### config.mk
export PLATFORM = ihp-sg13g2
export DESIGN_NAME = psum_accumulator
export DESIGN_NICKNAME = d
export VERILOG_FILES = /design/src/rtl/logconv_pkg.sv /design/src/rtl/psum_accumulator_sat_add.sv /design/src/rtl/psum_accumulator.sv
export SDC_FILE = /design/constraint.sdc
export NUM_CORES = 1
export LEC_CHECK = 0
export BUFFER_PORTS_ARGS = -buffer_cell sg13g2_buf_1
export CAP_MARGIN = 20
export CORE_MARGIN = 17
export CORE_UTILIZATION = 56
export DETAILED_ROUTE_END_ITERATION = 10
export HOLD_SLACK_MARGIN = 0.08
export PLACE_DENSITY = 0.79
export SETUP_SLACK_MARGIN = 0.1
export SYNTH_ARGS = -nofsm -noshare
export SYNTH_HDL_FRONTEND = slang
export SYNTH_SLANG_ARGS = --single-unit
### constraint.sdc
create_clock -name clk -period 2.25 [get_ports clk]
set_input_delay 0.225 -clock clk [delete_from_list [all_inputs] [get_ports clk]]
set_output_delay 0.225 -clock clk [all_outputs]
set_load 0.02 [all_outputs]
### src/rtl/logconv_pkg.sv
// Shared constants and FSM encoding for the partial-sum accumulator.
//   IN_W_DEF / ACC_W_DEF / LEN_W_DEF : default widths of partial sum, accumulator, beat count
//   state_e                          : accumulator FSM states (IDLE=0, ACCUM=1, HOLD=2)
package logconv_pkg;

    localparam int unsigned IN_W_DEF  = 13;
    localparam int unsigned ACC_W_DEF = 16;
    localparam int unsigned LEN_W_DEF = 4;

    typedef enum logic [1:0] {
        StIdle  = 2'd0,
        StAccum = 2'd1,
        StHold  = 2'd2
    } state_e;

endpackage

### src/rtl/psum_accumulator_sat_add.sv
// Combinational saturating signed add: sum_o = clip(acc_i + sext(add_i)).
//   acc_i  [ACC_W] : signed accumulator operand
//   add_i  [IN_W]  : signed partial-sum operand, sign-extended before the add
//   sum_o  [ACC_W] : result clipped to [-2^(ACC_W-1), 2^(ACC_W-1)-1]
//   clip_o         : high when the true sum fell outside that range
module sat_add #(
    parameter int unsigned IN_W  = 13,
    parameter int unsigned ACC_W = 16
) (
    input  logic [ACC_W-1:0] acc_i,
    input  logic [IN_W-1:0]  add_i,
    output logic [ACC_W-1:0] sum_o,
    output logic             clip_o
);

    localparam logic [ACC_W-1:0] MaxPos = {1'b0, {(ACC_W-1){1'b1}}};
    localparam logic [ACC_W-1:0] MaxNeg = {1'b1, {(ACC_W-1){1'b0}}};

    // One guard bit is enough: both operands fit in ACC_W signed bits.
    logic [ACC_W:0] wide;

    always_comb begin
        wide   = {acc_i[ACC_W-1], acc_i} + {{(ACC_W+1-IN_W){add_i[IN_W-1]}}, add_i};
        clip_o = wide[ACC_W] ^ wide[ACC_W-1];
        if (clip_o) begin
            // Guard bit holds the true sign of the overflowed sum.
            sum_o = wide[ACC_W] ? MaxNeg : MaxPos;
        end else begin
            sum_o = wide[ACC_W-1:0];
        end
    end

endmodule

### src/rtl/psum_accumulator.sv
// Accumulates a configurable number of signed partial sums into one saturated result.
//   clk, rst_n             : clock (rising edge), asynchronous active-low reset
//   cfg_len   [LEN_W]      : beats per result, sampled on the first beat; 0 means 2^LEN_W
//   in_valid/in_ready      : input handshake; in_sum [IN_W] is the signed partial sum
//   out_valid/out_ready    : output handshake; out_data [ACC_W] signed result
//   out_sat                : some add of this result was clipped
//   busy                   : FSM not idle
module psum_accumulator
    import logconv_pkg::*;
#(
    parameter int unsigned IN_W  = IN_W_DEF,
    parameter int unsigned ACC_W = ACC_W_DEF,
    parameter int unsigned LEN_W = LEN_W_DEF
) (
    input  logic             clk,
    input  logic             rst_n,
    input  logic [LEN_W-1:0] cfg_len,
    input  logic             in_valid,
    output logic             in_ready,
    input  logic [IN_W-1:0]  in_sum,
    output logic             out_valid,
    input  logic             out_ready,
    output logic [ACC_W-1:0] out_data,
    output logic             out_sat,
    output logic             busy
);

    localparam logic [LEN_W:0] LenOne = (LEN_W+1)'(1);
    localparam logic [LEN_W:0] LenMax = {1'b1, {LEN_W{1'b0}}};

    state_e           state_q, state_d;
    logic [ACC_W-1:0] acc_q, acc_d;
    logic [LEN_W:0]   cnt_q, cnt_d;
    logic [LEN_W-1:0] len_q, len_d;
    logic             sat_q, sat_d;

    logic             in_fire;
    logic [LEN_W:0]   eff_cfg_len, eff_len_q, cnt_inc;
    logic [ACC_W-1:0] add_sum;
    logic             add_clip;

    // A zero length field encodes the largest count, hence the extra bit.
    assign eff_cfg_len = (cfg_len == '0) ? LenMax : {1'b0, cfg_len};
    assign eff_len_q   = (len_q == '0) ? LenMax : {1'b0, len_q};
    assign cnt_inc     = cnt_q + LenOne;
    assign in_fire     = in_valid & in_ready;

    sat_add #(
        .IN_W  (IN_W),
        .ACC_W (ACC_W)
    ) u_sat_add (
        .acc_i  (acc_q),
        .add_i  (in_sum),
        .sum_o  (add_sum),
        .clip_o (add_clip)
    );

    // State register.
    always_ff @(posedge clk or negedge rst_n) begin
        if (!rst_n) begin
            state_q <= StIdle;
        end else begin
            state_q <= state_d;
        end
    end

    // Next-state logic.
    always_comb begin
        state_d = state_q;
        unique case (state_q)
            StIdle: begin
                if (in_fire) begin
                    state_d = (eff_cfg_len == LenOne) ? StHold : StAccum;
                end
            end
            StAccum: begin
                if (in_fire && (cnt_inc == eff_len_q)) begin
                    state_d = StHold;
                end
            end
            StHold: begin
                if (out_ready) begin
                    state_d = StIdle;
                end
            end
            default: state_d = StIdle;
        endcase
    end

    // Outputs depend on state only, so there is no valid->ready combinational path.
    always_comb begin
        in_ready  = (state_q != StHold);
        out_valid = (state_q == StHold);
        busy      = (state_q != StIdle);
        out_data  = acc_q;
        out_sat   = sat_q;
    end

    // Datapath next-state: only an accepted beat touches acc/cnt/len/sat.
    always_comb begin
        acc_d = acc_q;
        cnt_d = cnt_q;
        len_d = len_q;
        sat_d = sat_q;
        if (in_fire) begin
            if (state_q == StIdle) begin
                acc_d = {{(ACC_W-IN_W){in_sum[IN_W-1]}}, in_sum};
                cnt_d = LenOne;
                len_d = cfg_len;
                sat_d = 1'b0;
            end else begin
                acc_d = add_sum;
                cnt_d = cnt_inc;
                sat_d = sat_q | add_clip;
            end
        end
    end

    always_ff @(posedge clk or negedge rst_n) begin
        if (!rst_n) begin
            acc_q <= '0;
            cnt_q <= '0;
            len_q <= '0;
            sat_q <= 1'b0;
        end else begin
            acc_q <= acc_d;
            cnt_q <= cnt_d;
            len_q <= len_d;
            sat_q <= sat_d;
        end
    end

endmodule

==> summary.txt, run 1 <==
Critical path
  • Crit path kind: reg -> reg
  • Worst r2r src: out_data[7]
  • Worst path cell trace: a22oi_1 -> nand3_1 -> nand4_1 -> a21o_1 -> o21ai_1 -> nand4_1 -> buf_1 -> and3_1 -> o21ai_1 -> o21ai_1 -> o21ai_1
  • Critical Path AT: 1.98 ns
  • Required @ worst endpoint: 2.32 ns
  • Type of origin of the critical path: flip-flop
  • CP dominant cell by count: o21ai_1
  • Worst Path Max Fanout: 7
  • Max stage delay on crit path: 0.27 ns
  • R2r worst-path depth: 11
  • FF-to-FF setup slack: 0.33 ns
  • Critical-path top delay cell: nand4_1
  • Worst r2r dst: out_data[10]
  • Worst setup EP type: flip-flop

Synth
  • Post-synth top area share: 33.1%
  • Area leader, netlist: dfrbpq_1
  • Post-synthesis sequential area ratio: 33.1%
  • Synth unique cells: 30
  • Post-Synthesis Net Count: 337
  • Most frequent cells after synthesis: o21ai_1, nand2_1, dfrbpq_1, inv_1
  • Syn Area/Cell: 13.1 sq um
  • Synth warn: 1
  • Synthesized cell area: 0.00414 sq mm
  • Synth Flop Type: dfrbpq_1
  • Yosys reg bits: 28
  • Synth top area cells: dfrbpq_1, o21ai_1, nand2_1, xnor2_1, a22oi_1
  • Top-count cell post-synth: o21ai_1
  • Syn Inst Count: 316

Cells and area
  • Final Util: 63.7%
  • Nets: 392
  • Area growth from synthesis to layout: 9.19%
  • Fill cell count: 401
  • Share of cells above drive strength 1: 2.44%
  • Fin cells: 369
  • Finished Cell Area: 0.00453 sq mm
  • Antenna Cells: 0

Worst hold path
  • Hold Path Depth: 3
  • Hold_sp: cfg_len[0]
  • Hold WC Path Type: in -> reg
  • Worst Hold End: len_q[0]

Clocking
  • CTS Buf Count: 5
  • Post_cts resized: 0
  • Postcts setup bufs: 0
  • Maximum clock insertion buffer count: 2
  • CTS root buf: buf_4
  • Hold buffers post-CTS: 0
  • Clock sink count: 28
  • CTS tree: done
  • Insertion delay to the later sink of the worst-skew pair: 0.19 ns
  • CTS clk-pin slew, worst paths: 0.05 ns
  • H-Tree Level Count: 2

Drt
  • DR WL/cell: 21.6 um
  • Routed via count: 2341
  • DRC: 0
  • Router iterations before antenna repair: 4
  • Antenna-violating nets left: 0
  • Via/cell ratio: 6.34
  • WL final: 7.95 mm
  • DRT iter0 DRCs: 127

Global routing
  • Gr ovfl total: 0
  • First-pass GRT wire length: 13.4 mm
  • Total GRT Usage: 7.82%
  • Vias in the first global route: 2363
  • Antenna violations before repair: 0
  • Largest net degree at the start of global routing: 9

Power and ir drop
  • Seq pwr share: 43.6%
  • Worst vdd rail ir drop: 7870 uV
  • Clk pwr share: 6.7%
  • Leak: 0.179 uW
  • Sw Pwr: 1110 uW
  • Logic pwr share: 49.7%
  • Power Internal: 1660 uW
  • Sw frac: 40.0%
  • Pwr dens: 611 mW/mm^2

Die
  • Initial Util: 58.3%
  • Tap cell count: 0
  • IO Pins: 41
  • Core Box Area: 0.00711 sq mm
  • Num rows: 22
  • Die width: 120 um
  • DIE HEIGHT: 120 um
  • Die Area: 0.0144 sq mm

Timing
  • Tcrit/Tclk final: 85.2%
  • Final Max Slew Viols: 0
  • Layout Skew: 0.00724 ns
  • Final setup violation count: 0
  • Hold Fails Final Rpt: 0
  • Max-fanout violation count: 0
  • Crit path time final: 1.92 ns
  • Worst Max-Slew Pin Slew: 0.290 ns
  • Max transition margin: 88.4%
  • Max Clk Rate: 0.521 GHz
  • Fin Setup TNS: 0 ns
  • RSZ-0062 raised after global routing: no

Placement
  • Hpwl dp: 6.42 mm
  • GP Congestion: 0.507
  • DP Area: 0.00445 sq mm
  • Placed cells: 364
  • IO buf count: 40

Flow run
  • MaxCap Viol Count: 0

Run status
  • Status: completed
## cell usage in the layout (no fill, tap or decap)
cell type  instances
nand2_1           35
buf_1             60
nor3_1            15
and3_1             5
and2_1             6
nand2b_1           8
mux2_1             6
nor4_1             4
a21oi_1           18
nand4_1            6
or3_1              2
dfrbpq_1          28
o21ai_1           54
inv_1             24
nor2_1            18
nor2_2             2
inv_2              1
nand3b_1           2
xor2_1             1
buf_4              5
nand3_1            6
or2_1              8
a22oi_1           16
nor2b_1            1
xnor2_1           17
a221oi_1           8
or4_1              2
buf_2              1
a21o_1            10
## per-layer routing
layer	wire (um)	global-route usage, %	share of wire, %
Metal5	0	0	0
Metal2	4140	19.2	52
Metal3	3560	12.8	45
Metal4	247	0	3.1
## power groups by stage
stage	clock network, uW	logic [uW]	registers [uW]
detailed placement	0	1370	1210
finish	184	1380	1210
CTS	190	1380	1210
global placement	0	1340	1210
global route	207	1540	1240
floorplan	0	1020	1220
## worst max path at each step
stage	startpoint	to	slack, ns
2_1_floorplan	out_data[0]	out_data[7]	0.57
5_1_grt	out_data[7]	out_data[10]	0.17
3_5_place_dp	in_sum[7]	out_data[10]	0.25
6_report	out_data[7]	out_data[10]	0.33
3_3_place_gp	in_sum[7]	out_data[10]	0.36
4_1_cts	out_data[7]	out_data[10]	0.34
## worst max-delay path, delay by kind of cell (launching register included)
family | cells | cell delay [ns]
flops | 1 | 0.26
buf+inv | 1 | 0.17
simple gates | 4 | 0.60
compound gates | 6 | 0.75
## kinds of logic after synthesis
kind of cell | synth area share [%]
XOR/XNOR | 6.31
multiplexers | 2.63
flip-flops | 33.1
AND/OR/NAND/NOR | 25.5
buffers and inverters | 6.61
AO/OA/AOI/OAI | 25.8
## layout make-up
type | count | area (sq um) | share of cell area [%]
Clock buffer | 5 | 72.6 | 1.60
Inverter | 25 | 138 | 3.05
Multi-Input combinational cell | 250 | 2500 | 55.2
Sequential cell | 28 | 1370 | 30.3
Timing Repair Buffer | 61 | 445 | 9.82
## state kept, by name, summed over array words and instances, names as in the netlist
register / flops
cnt_q: 5
len_q: 4
state_q: 2
out_sat: 1
out_data: 16
## metrics by stage
step / power, uW / hold slack [ns] / worst slack, ns
2_1_floorplan: 2240 / 0.284 / 0.574
3_3_place_gp: 2550 / 0.286 / 0.360
3_5_place_dp: 2580 / 0.296 / 0.250
4_1_cts: 2770 / 0.214 / 0.340
5_1_grt: 2990 / 0.224 / 0.173
6_report: 2770 / 0.220 / 0.332
No activity file was read; power rests on OpenSTA's default activity.
==> run 2, diff against run 1 <==
==> constraint.sdc (replaced) <==
create_clock -name clk -period 2.25 [get_ports clk]
set_input_delay 0 -clock clk [delete_from_list [all_inputs] [get_ports clk]]
set_output_delay 0 -clock clk [all_outputs]
set_load 0.005 [all_outputs]
==> run 2 against run 1 <==
Against the previous run:
- utilization up 2.7 points
- global-route usage up 0.43 points
- sequential cell count unchanged
- non-clock buffer count rose by 14
- final cell count grew 3.8%
- count of clock-buffer cells in the layout is the same
- sequential share of layout area shrank 1.2 points
- hold slack worse by 0.13 ns
- combinational power about the same
- first-iteration DRC count up 66%
- sequential power about the same
- critical endpoint is now out_data[9]
- highest routed layer is now Metal5
==> summary.txt, run 2 (synthesis results as in run 1) <==
Run status
  • Status: completed (unchanged)

Global routing
  • Gr ovfl total: 0 (unchanged)
  • Total GRT Usage: 8.25% (was 7.82%)
  • First-pass GRT wire length: 13.9 mm (was 13.4 mm)
  • Antenna violations before repair: 0 (unchanged)
  • Largest net degree at the start of global routing: 9 (unchanged)
  • Vias in the first global route: 2389 (was 2363)

Placement
  • DP Worst Slack: 0.331 ns (was 0.250 ns)
  • DP Area: 0.00445 sq mm (about the same)
  • Hpwl dp: 6.50 mm (was 6.42 mm)
  • GP Congestion: 0.508 (was 0.507)
  • IO buf count: 40 (unchanged)
  • Placed cells: 363 (was 364)

Timing
  • Slack of the critical path: 0.347 ns (was 0.332 ns)
  • Fin Setup TNS: 0 ns (unchanged)
  • Worst Max-Slew Pin Slew: 0.301 ns (was 0.290 ns)
  • Max-fanout violation count: 0 (unchanged)
  • Layout Skew: 0.00847 ns (was 0.00724 ns)
  • Final setup violation count: 0 (unchanged)
  • Max Clk Rate: 0.526 GHz (was 0.521 GHz)
  • Hold Fails Final Rpt: 0 (unchanged)
  • Tcrit/Tclk final: 84.6% (was 85.2%)
  • Max transition margin: 88.0% (was 88.4%)
  • Final Max Slew Viols: 0 (unchanged)
  • Crit path time final: 1.90 ns (was 1.92 ns)
  • RSZ-0062 raised after global routing: no (unchanged)

Cells and area
  • Largest register FFs: 16 (unchanged)
  • Nets: 406 (was 392)
  • Final Util: 66.4% (was 63.7%)
  • Fin cells: 383 (was 369)
  • Most frequent cells in the layout: buf_1, o21ai_1, nand2_1, dfrbpq_1, inv_1 (unchanged)
  • Area growth from synthesis to layout: 13.9% (was 9.19%)
  • Finished Cell Area: 0.00472 sq mm (was 0.00453 sq mm)
  • Antenna Cells: 0 (unchanged)
  • Share of cells above drive strength 1: 2.61% (was 2.44%)
  • Commonest non-fill, non-tap cell in the layout: buf_1 (unchanged)

Die
  • Core Box Area: 0.00711 sq mm (unchanged)
  • Num rows: 22 (unchanged)
  • IO Pins: 41 (unchanged)
  • Tap cell count: 0 (unchanged)
  • Die Area: 0.0144 sq mm (unchanged)
  • Initial Util: 58.3% (unchanged)
  • DIE HEIGHT: 120 um (unchanged)
  • Die width: 120 um (unchanged)

Critical path
  • Type of origin of the critical path: primary input (was flip-flop)
  • Worst path cell trace: dlygate4sd3_1 -> buf_1 -> a21o_1 -> a21o_1 -> o21ai_1 -> buf_2 -> a21o_1 -> o21ai_1 -> nor2_2 -> buf_2 -> nor2_1 -> a21o_1 -> a22oi_1 -> o21ai_1 (was a22oi_1 -> nand3_1 -> nand4_1 -> a21o_1 -> o21ai_1 -> nand4_1 -> buf_1 -> and3_1 -> o21ai_1 -> o21ai_1 -> o21ai_1)
  • Critical-path top delay cell: dlygate4sd3_1 (was nand4_1)
  • Critical Path AT: 1.97 ns (was 1.98 ns)
  • Max stage delay on crit path: 0.34 ns (was 0.27 ns)
  • Worst setup EP type: flip-flop (unchanged)
  • Required @ worst endpoint: 2.32 ns (about the same)
  • Crit path launch: in_sum[0] (was out_data[7])
  • Worst Path Max Fanout: 7 (unchanged)
  • Worst r2r src: out_data[0] (was out_data[7])
  • Crit path kind: in -> reg (was reg -> reg)
  • CP dominant cell by count: a21o_1 (was o21ai_1)

Drt
  • DRT iter0 DRCs: 211 (was 127)
  • WL final: 8.44 mm (was 7.95 mm)
  • Routed via count: 2463 (was 2341)
  • DRC: 0 (unchanged)
  • Via/cell ratio: 6.43 (was 6.34)
  • Antenna-violating nets left: 0 (unchanged)
  • DR WL/cell: 22.0 um (was 21.6 um)
  • Router iterations before antenna repair: 4 (unchanged)

Clocking
  • CTS Buf Count: 5 (unchanged)
  • CTS root buf: buf_4 (unchanged)
  • H-Tree Level Count: 2 (unchanged)
  • CTS clk-pin slew, worst paths: 0.05 ns (about the same)
  • CTS tree: done (unchanged)
  • Clock sink count: 28 (unchanged)
  • Maximum clock insertion buffer count: 2 (unchanged)
  • Insertion delay to the later sink of the worst-skew pair: 0.20 ns (was 0.19 ns)
  • Post_cts resized: 0 (unchanged)

Worst hold path
  • Hold WC Path Type: in -> reg (unchanged)
  • Hold_sp: out_ready (was cfg_len[0])

Power and ir drop
  • Leak: 0.170 uW (was 0.179 uW)
  • Pwr dens: 579 mW/mm^2 (was 611 mW/mm^2)
  • Worst vdd rail ir drop: 5270 uV (was 7870 uV)

Flow run
  • MaxCap Viol Count: 0 (unchanged)
[run 2: power by group]
part | total, uW | switching [uW] | internal [uW]
sequential | 1190 | 202 | 991
clock | 189 | 106 | 82.4
combinational | 1350 | 743 | 606
[run 2: per-layer routing]
layer / global-route usage [%] / vias to the layer above / routed length (um)
Metal2: 20.9 / 1091 / 4170
Metal1: - / 1280 / -
Metal5: 0 / - / 16
Metal3: 13.0 / 90 / 3760
Metal4: 0 / 2 / 488
[run 2: critical path: cells and delay by family]
kind / cells / cell delay, ns
compound gates: 8 / 1.05
buf+inv: 4 / 0.69
simple gates: 2 / 0.23
[run 2: layout make-up]
| class | instances | area (sq um) |
|---|---|---|
| clock buffers | 5 | 72.6 |
| fillers | 381 | 2390 |
| inverters | 25 | 138 |
| multi-input cells | 250 | 2500 |
| flip-flops and latches | 28 | 1370 |
| repair buffers | 75 | 639 |
[run 2: what timing repair did]
action	CTS	global route
hold buffers	10	0
setup buffers	0	5
endpoints found under the setup margin	0	3
hold endpoints to repair	10	0
[run 2: final timing paths]
path,depth (start not counted),slack (ns),endpoint
worst min register to register,2,0.31,out_sat
worst max-delay path,14,0.35,out_data[9]
worst min-delay path,4,0.09,state_q[1]
worst max register to register,12,0.35,out_data[9]
min in group asynchronous,1,0.14,cnt_q[4]
max in group asynchronous,3,1.56,out_data[14]
[run 2: per-stage QoR]
stage	hold slack, ns	power [uW]
after CTS	0.0824	2710
after floorplan	0.0970	2160
after global routing	0.0950	2960
after detailed placement	0.197	2500
after global placement	0.184	2470
final	0.0927	2730
==> run 3, diff against run 2 <==
- ABC_AREA: default -> 1
- CORE_UTILIZATION: 56 -> 52
- PLACE_DENSITY: 0.79 -> 0.78
- clock period: 2.25 -> 1.6 ns (I/O delays scaled with it)
==> run 3 against run 2 <==
Against the previous run:
- the run now ends with setup timing unresolved
- clock power up 58%
- register-to-register slack worse by 0.86 ns
- sequential share of layout area down 2.9 points
- synthesized cell count up 4.4%
==> summary.txt, run 3 <==
Worst hold path
  • Hold_sp: in_sum[7] (was out_ready)
  • Hold WC Path Type: in -> reg (unchanged)

Critical path
  • Max stage delay on crit path: 0.20 ns (was 0.34 ns)
  • Crit path kind: reg -> reg (was in -> reg)
  • Critical-path top delay cell: dfrbpq_2 (was dlygate4sd3_1)
  • Critical Path AT: 2.18 ns (was 1.97 ns)
  • Crit path launch: out_data[0] (was in_sum[0])
  • Worst Path Max Fanout: 2 (was 7)
  • Delay-heaviest family, CP: buffers and inverters (was compound AO/OA/AOI/OAI gates)
  • Type of origin of the critical path: flip-flop (was primary input)
  • Required @ worst endpoint: 1.66 ns (was 2.32 ns)
  • Worst setup EP type: flip-flop (unchanged)
  • Worst path cell trace: nand2_2 -> o21ai_1 -> buf_1 -> buf_2 -> buf_2 -> buf_2 -> buf_2 -> buf_2 -> buf_2 -> buf_2 -> buf_1 -> buf_1 -> buf_1 -> buf_1 -> buf_1 -> buf_1 -> buf_1 -> buf_2 -> xor2_1 -> nand2_2 -> nand2_2 -> nand2_2 -> o21ai_1 (was dlygate4sd3_1 -> buf_1 -> a21o_1 -> a21o_1 -> o21ai_1 -> buf_2 -> a21o_1 -> o21ai_1 -> nor2_2 -> buf_2 -> nor2_1 -> a21o_1 -> a22oi_1 -> o21ai_1)
  • Worst r2r src: out_data[0] (unchanged)
  • Crit path buffers/inverters: 16 (was 4)

Cells and area
  • Most frequent cells in the layout: buf_1, nand2_1, inv_1, nand2_2, o21ai_1 (was buf_1, o21ai_1, nand2_1, dfrbpq_1, inv_1)
  • Largest register FFs: 16 (unchanged)
  • Antenna Cells: 0 (unchanged)
  • Area growth from synthesis to layout: 34.6% (was 13.9%)
  • Nets: 491 (was 406)
  • Fill cell count: 331 (was 381)
  • Share of cells above drive strength 1: 16.3% (was 2.61%)
  • Finished Cell Area: 0.00527 sq mm (was 0.00472 sq mm)
  • Commonest non-fill, non-tap cell in the layout: buf_1 (unchanged)

Synth
  • Syn Inst Count: 330 (was 316)
  • Synthesized cell area: 0.00391 sq mm (was 0.00414 sq mm)
  • Synth top area cells: dfrbpq_1, nand2_1, nand2_2, inv_1, o21ai_1 (was dfrbpq_1, o21ai_1, nand2_1, xnor2_1, a22oi_1)
  • Area leader, netlist: dfrbpq_1 (unchanged)
  • Top-count cell post-synth: nand2_1 (was o21ai_1)
  • Syn Area/Cell: 11.9 sq um (was 13.1 sq um)
  • Yosys reg bits: 28 (unchanged)
  • Post-synthesis sequential area ratio: 35.1% (was 33.1%)
  • Synth warn: 1 (unchanged)
  • Post-synth top area share: 35.1% (was 33.1%)
  • Synth unique cells: 19 (was 30)
  • Most frequent cells after synthesis: nand2_1, inv_1, nand2_2, dfrbpq_1, o21ai_1 (was o21ai_1, nand2_1, dfrbpq_1, inv_1)
  • Post-Synthesis Net Count: 351 (was 337)
  • Synth Flop Type: dfrbpq_1 (unchanged)

Die
  • Initial Util: 54.4% (was 58.3%)
  • Die Area: 0.0146 sq mm (was 0.0144 sq mm)
  • IO Pins: 41 (unchanged)
  • Core Box Area: 0.00719 sq mm (was 0.00711 sq mm)
  • Tap cell count: 0 (unchanged)
  • Num rows: 22 (unchanged)
  • DIE HEIGHT: 121 um (was 120 um)
  • Die width: 121 um (was 120 um)

Timing
  • RSZ-0062 raised after global routing: yes (was no)
  • Layout Skew: 0.00467 ns (was 0.00847 ns)
  • Slack of the critical path: -0.516 ns (was 0.347 ns)
  • Max transition margin: 90.5% (was 88.0%)
  • Final Max Slew Viols: 0 (unchanged)
  • Final setup violation count: 17 (was 0)
  • Max-fanout violation count: 0 (unchanged)
  • Hold Slack: 0.0937 ns (was 0.0927 ns)
  • Tcrit/Tclk final: 132%
  • Worst Max-Slew Pin Slew: 0.239 ns (was 0.301 ns)
  • Max Clk Rate: 0.473 GHz
  • Fin Setup TNS: -6.70 ns (was 0 ns)
  • Crit path time final: 2.12 ns
  • Hold Fails Final Rpt: 0 (unchanged)

Power and ir drop
  • Sw frac: 39.4% (was 38.5%)
  • Clk pwr share: 6.9% (about the same)
  • Logic pwr share: 57.1% (was 49.4%)
  • Seq pwr share: 36.0% (was 43.7%)
  • Sw Pwr: 1690 uW (was 1050 uW)
  • Leak: 0.158 uW (was 0.170 uW)
  • Pwr dens: 815 mW/mm^2 (was 579 mW/mm^2)
  • Worst vdd rail ir drop: 19900 uV (was 5270 uV)
  • Power Internal: 2600 uW (was 1680 uW)
  • Design Power: 4290 uW (was 2730 uW)

Clocking
  • CTS root buf: buf_4 (unchanged)
  • CTS tree: done (unchanged)
  • H-Tree Level Count: 2 (unchanged)
  • CTS clk-pin slew, worst paths: 0.05 ns (about the same)
  • Insertion delay to the later sink of the worst-skew pair: 0.20 ns (about the same)
  • Clock sink count: 28 (unchanged)
  • Maximum clock insertion buffer count: 2 (unchanged)
  • CTS Buf Count: 5 (unchanged)

Placement
  • GP Congestion: 0.518 (was 0.508)
  • Hpwl dp: 5.86 mm (was 6.50 mm)
  • DP Worst Slack: -0.173 ns (was 0.331 ns)
  • DP Area: 0.00445 sq mm (about the same)
  • IO buf count: 40 (unchanged)

Global routing
  • Total GRT Usage: 8.96% (was 8.25%)
  • Vias in the first global route: 2409 (was 2389)
  • Gr ovfl total: 0 (unchanged)
  • Largest net degree at the start of global routing: 9 (unchanged)
  • First-pass GRT wire length: 14.9 mm (was 13.9 mm)
  • Antenna violations before repair: 0 (unchanged)

Drt
  • Router iterations before antenna repair: 4 (unchanged)
  • DRT iter0 DRCs: 172 (was 211)
  • Metal4 WL: 867 um (was 488 um)
  • Antenna-violating nets left: 0 (unchanged)
  • Via/cell ratio: 5.53 (was 6.43)
  • WL final: 9.76 mm (was 8.44 mm)
  • DR WL/cell: 20.7 um (was 22.0 um)
  • Metal2 wire length: 5.33 mm (was 4.17 mm)
  • Routed via count: 2604 (was 2463)
  • Metal3 routed WL: 3.56 mm (was 3.76 mm)
  • DRC: 0 (unchanged)

Run status
  • Failing checks: setup timing
  • Status: finished, violations left (was completed)

Flow run
  • MaxCap Viol Count: 0 (unchanged)
-- run 3: cell count changes in the layout (fill, tap and decap cells not counted), moves of 8 or more --
cell      change
buf_1        +52
a22oi_1      -16
a221oi_1      -8
o21ai_1      -26
nor3_1       -14
a21o_1       -10
or2_1         -8
nand2_1      +40
nand2_2      +50
inv_1        +31
xor2_1       +10
-- run 3: cell type report --
cell class	instances	area, sq um	share of cell area [%]
clock buffers	8	94.3	1.79
inverters	55	299	5.69
multi-input cells	240	2250	42.7
flip-flops and latches	28	1380	26.1
repair buffers	140	1250	23.7
-- run 3: cell families (layout without fill, tap and decap cells) --
kind of cell              count (synthesis)  in the layout  share of synthesized area (%)
and+or+nand+nor                         170            170                           35.9
buffers and inverters                    62            203                           9.79
AOI/OAI and AO/OA                        48             48                           11.1
DFF                                      28             28                           35.1
xor gates and xnor gates                 22             22                           8.16
-- run 3: power groups by stage --
stage / Combinational, uW / Clock, uW / Sequential, uW
6_report: 2450 / 298 / 1540
3_5_place_dp: 1910 / 0 / 1550
2_1_floorplan: 1360 / 0 / 1530
4_1_cts: 2120 / 306 / 1530
5_1_grt: 2680 / 327 / 1570
3_3_place_gp: 1870 / 0 / 1540
-- run 3: tightest hold or removal path, delay by kind of cell --
| kind | cells | cell delay [ns] |
|---|---|---|
| AOI/OAI and AO/OA | 2 | 0.11 |
| and+or+nand+nor | 1 | 0.04 |
| buffers and inverters | 2 | 0.11 |
-- run 3: per-stage QoR --
| step | util (%) | cells |
|---|---|---|
| 2_1_floorplan | - | 330 |
| 3_3_place_gp | 62.0 | 402 |
| 3_5_place_dp | 62.0 | 402 |
| 4_1_cts | 70.8 | 464 |
| 5_1_grt | 73.3 | 471 |
| 6_report | 73.3 | 471 |
-- run 3: path summary, 6_finish.rpt --
check	to	slack, ns	cells after the start
hold reg to reg	cnt_q[2]	0.30	2
setup / recovery	out_data[2]	-0.52	23
hold / removal	out_data[7]	0.09	5
max in group asynchronous	cnt_q[0]	1.10	3
min in group asynchronous	out_data[15]	0.10	1
setup reg to reg	out_data[2]	-0.52	23
-- run 3: timing repair --
action | 4_1_cts | 5_1_grt
hold buffers | 13 | 0
hold endpoints to repair | 13 | 0
setup buffers | 41 | 7
setup endpoints to repair | 17 | 19
pin swaps | 2 | 11
resized for setup | 6 | 31
-- run 3: routing by layer --
layer	track usage, %	part of all wire (%)
Metal5	0	0.041
Metal4	1.20	8.9
Metal3	11.4	36
Metal2	25.1	55
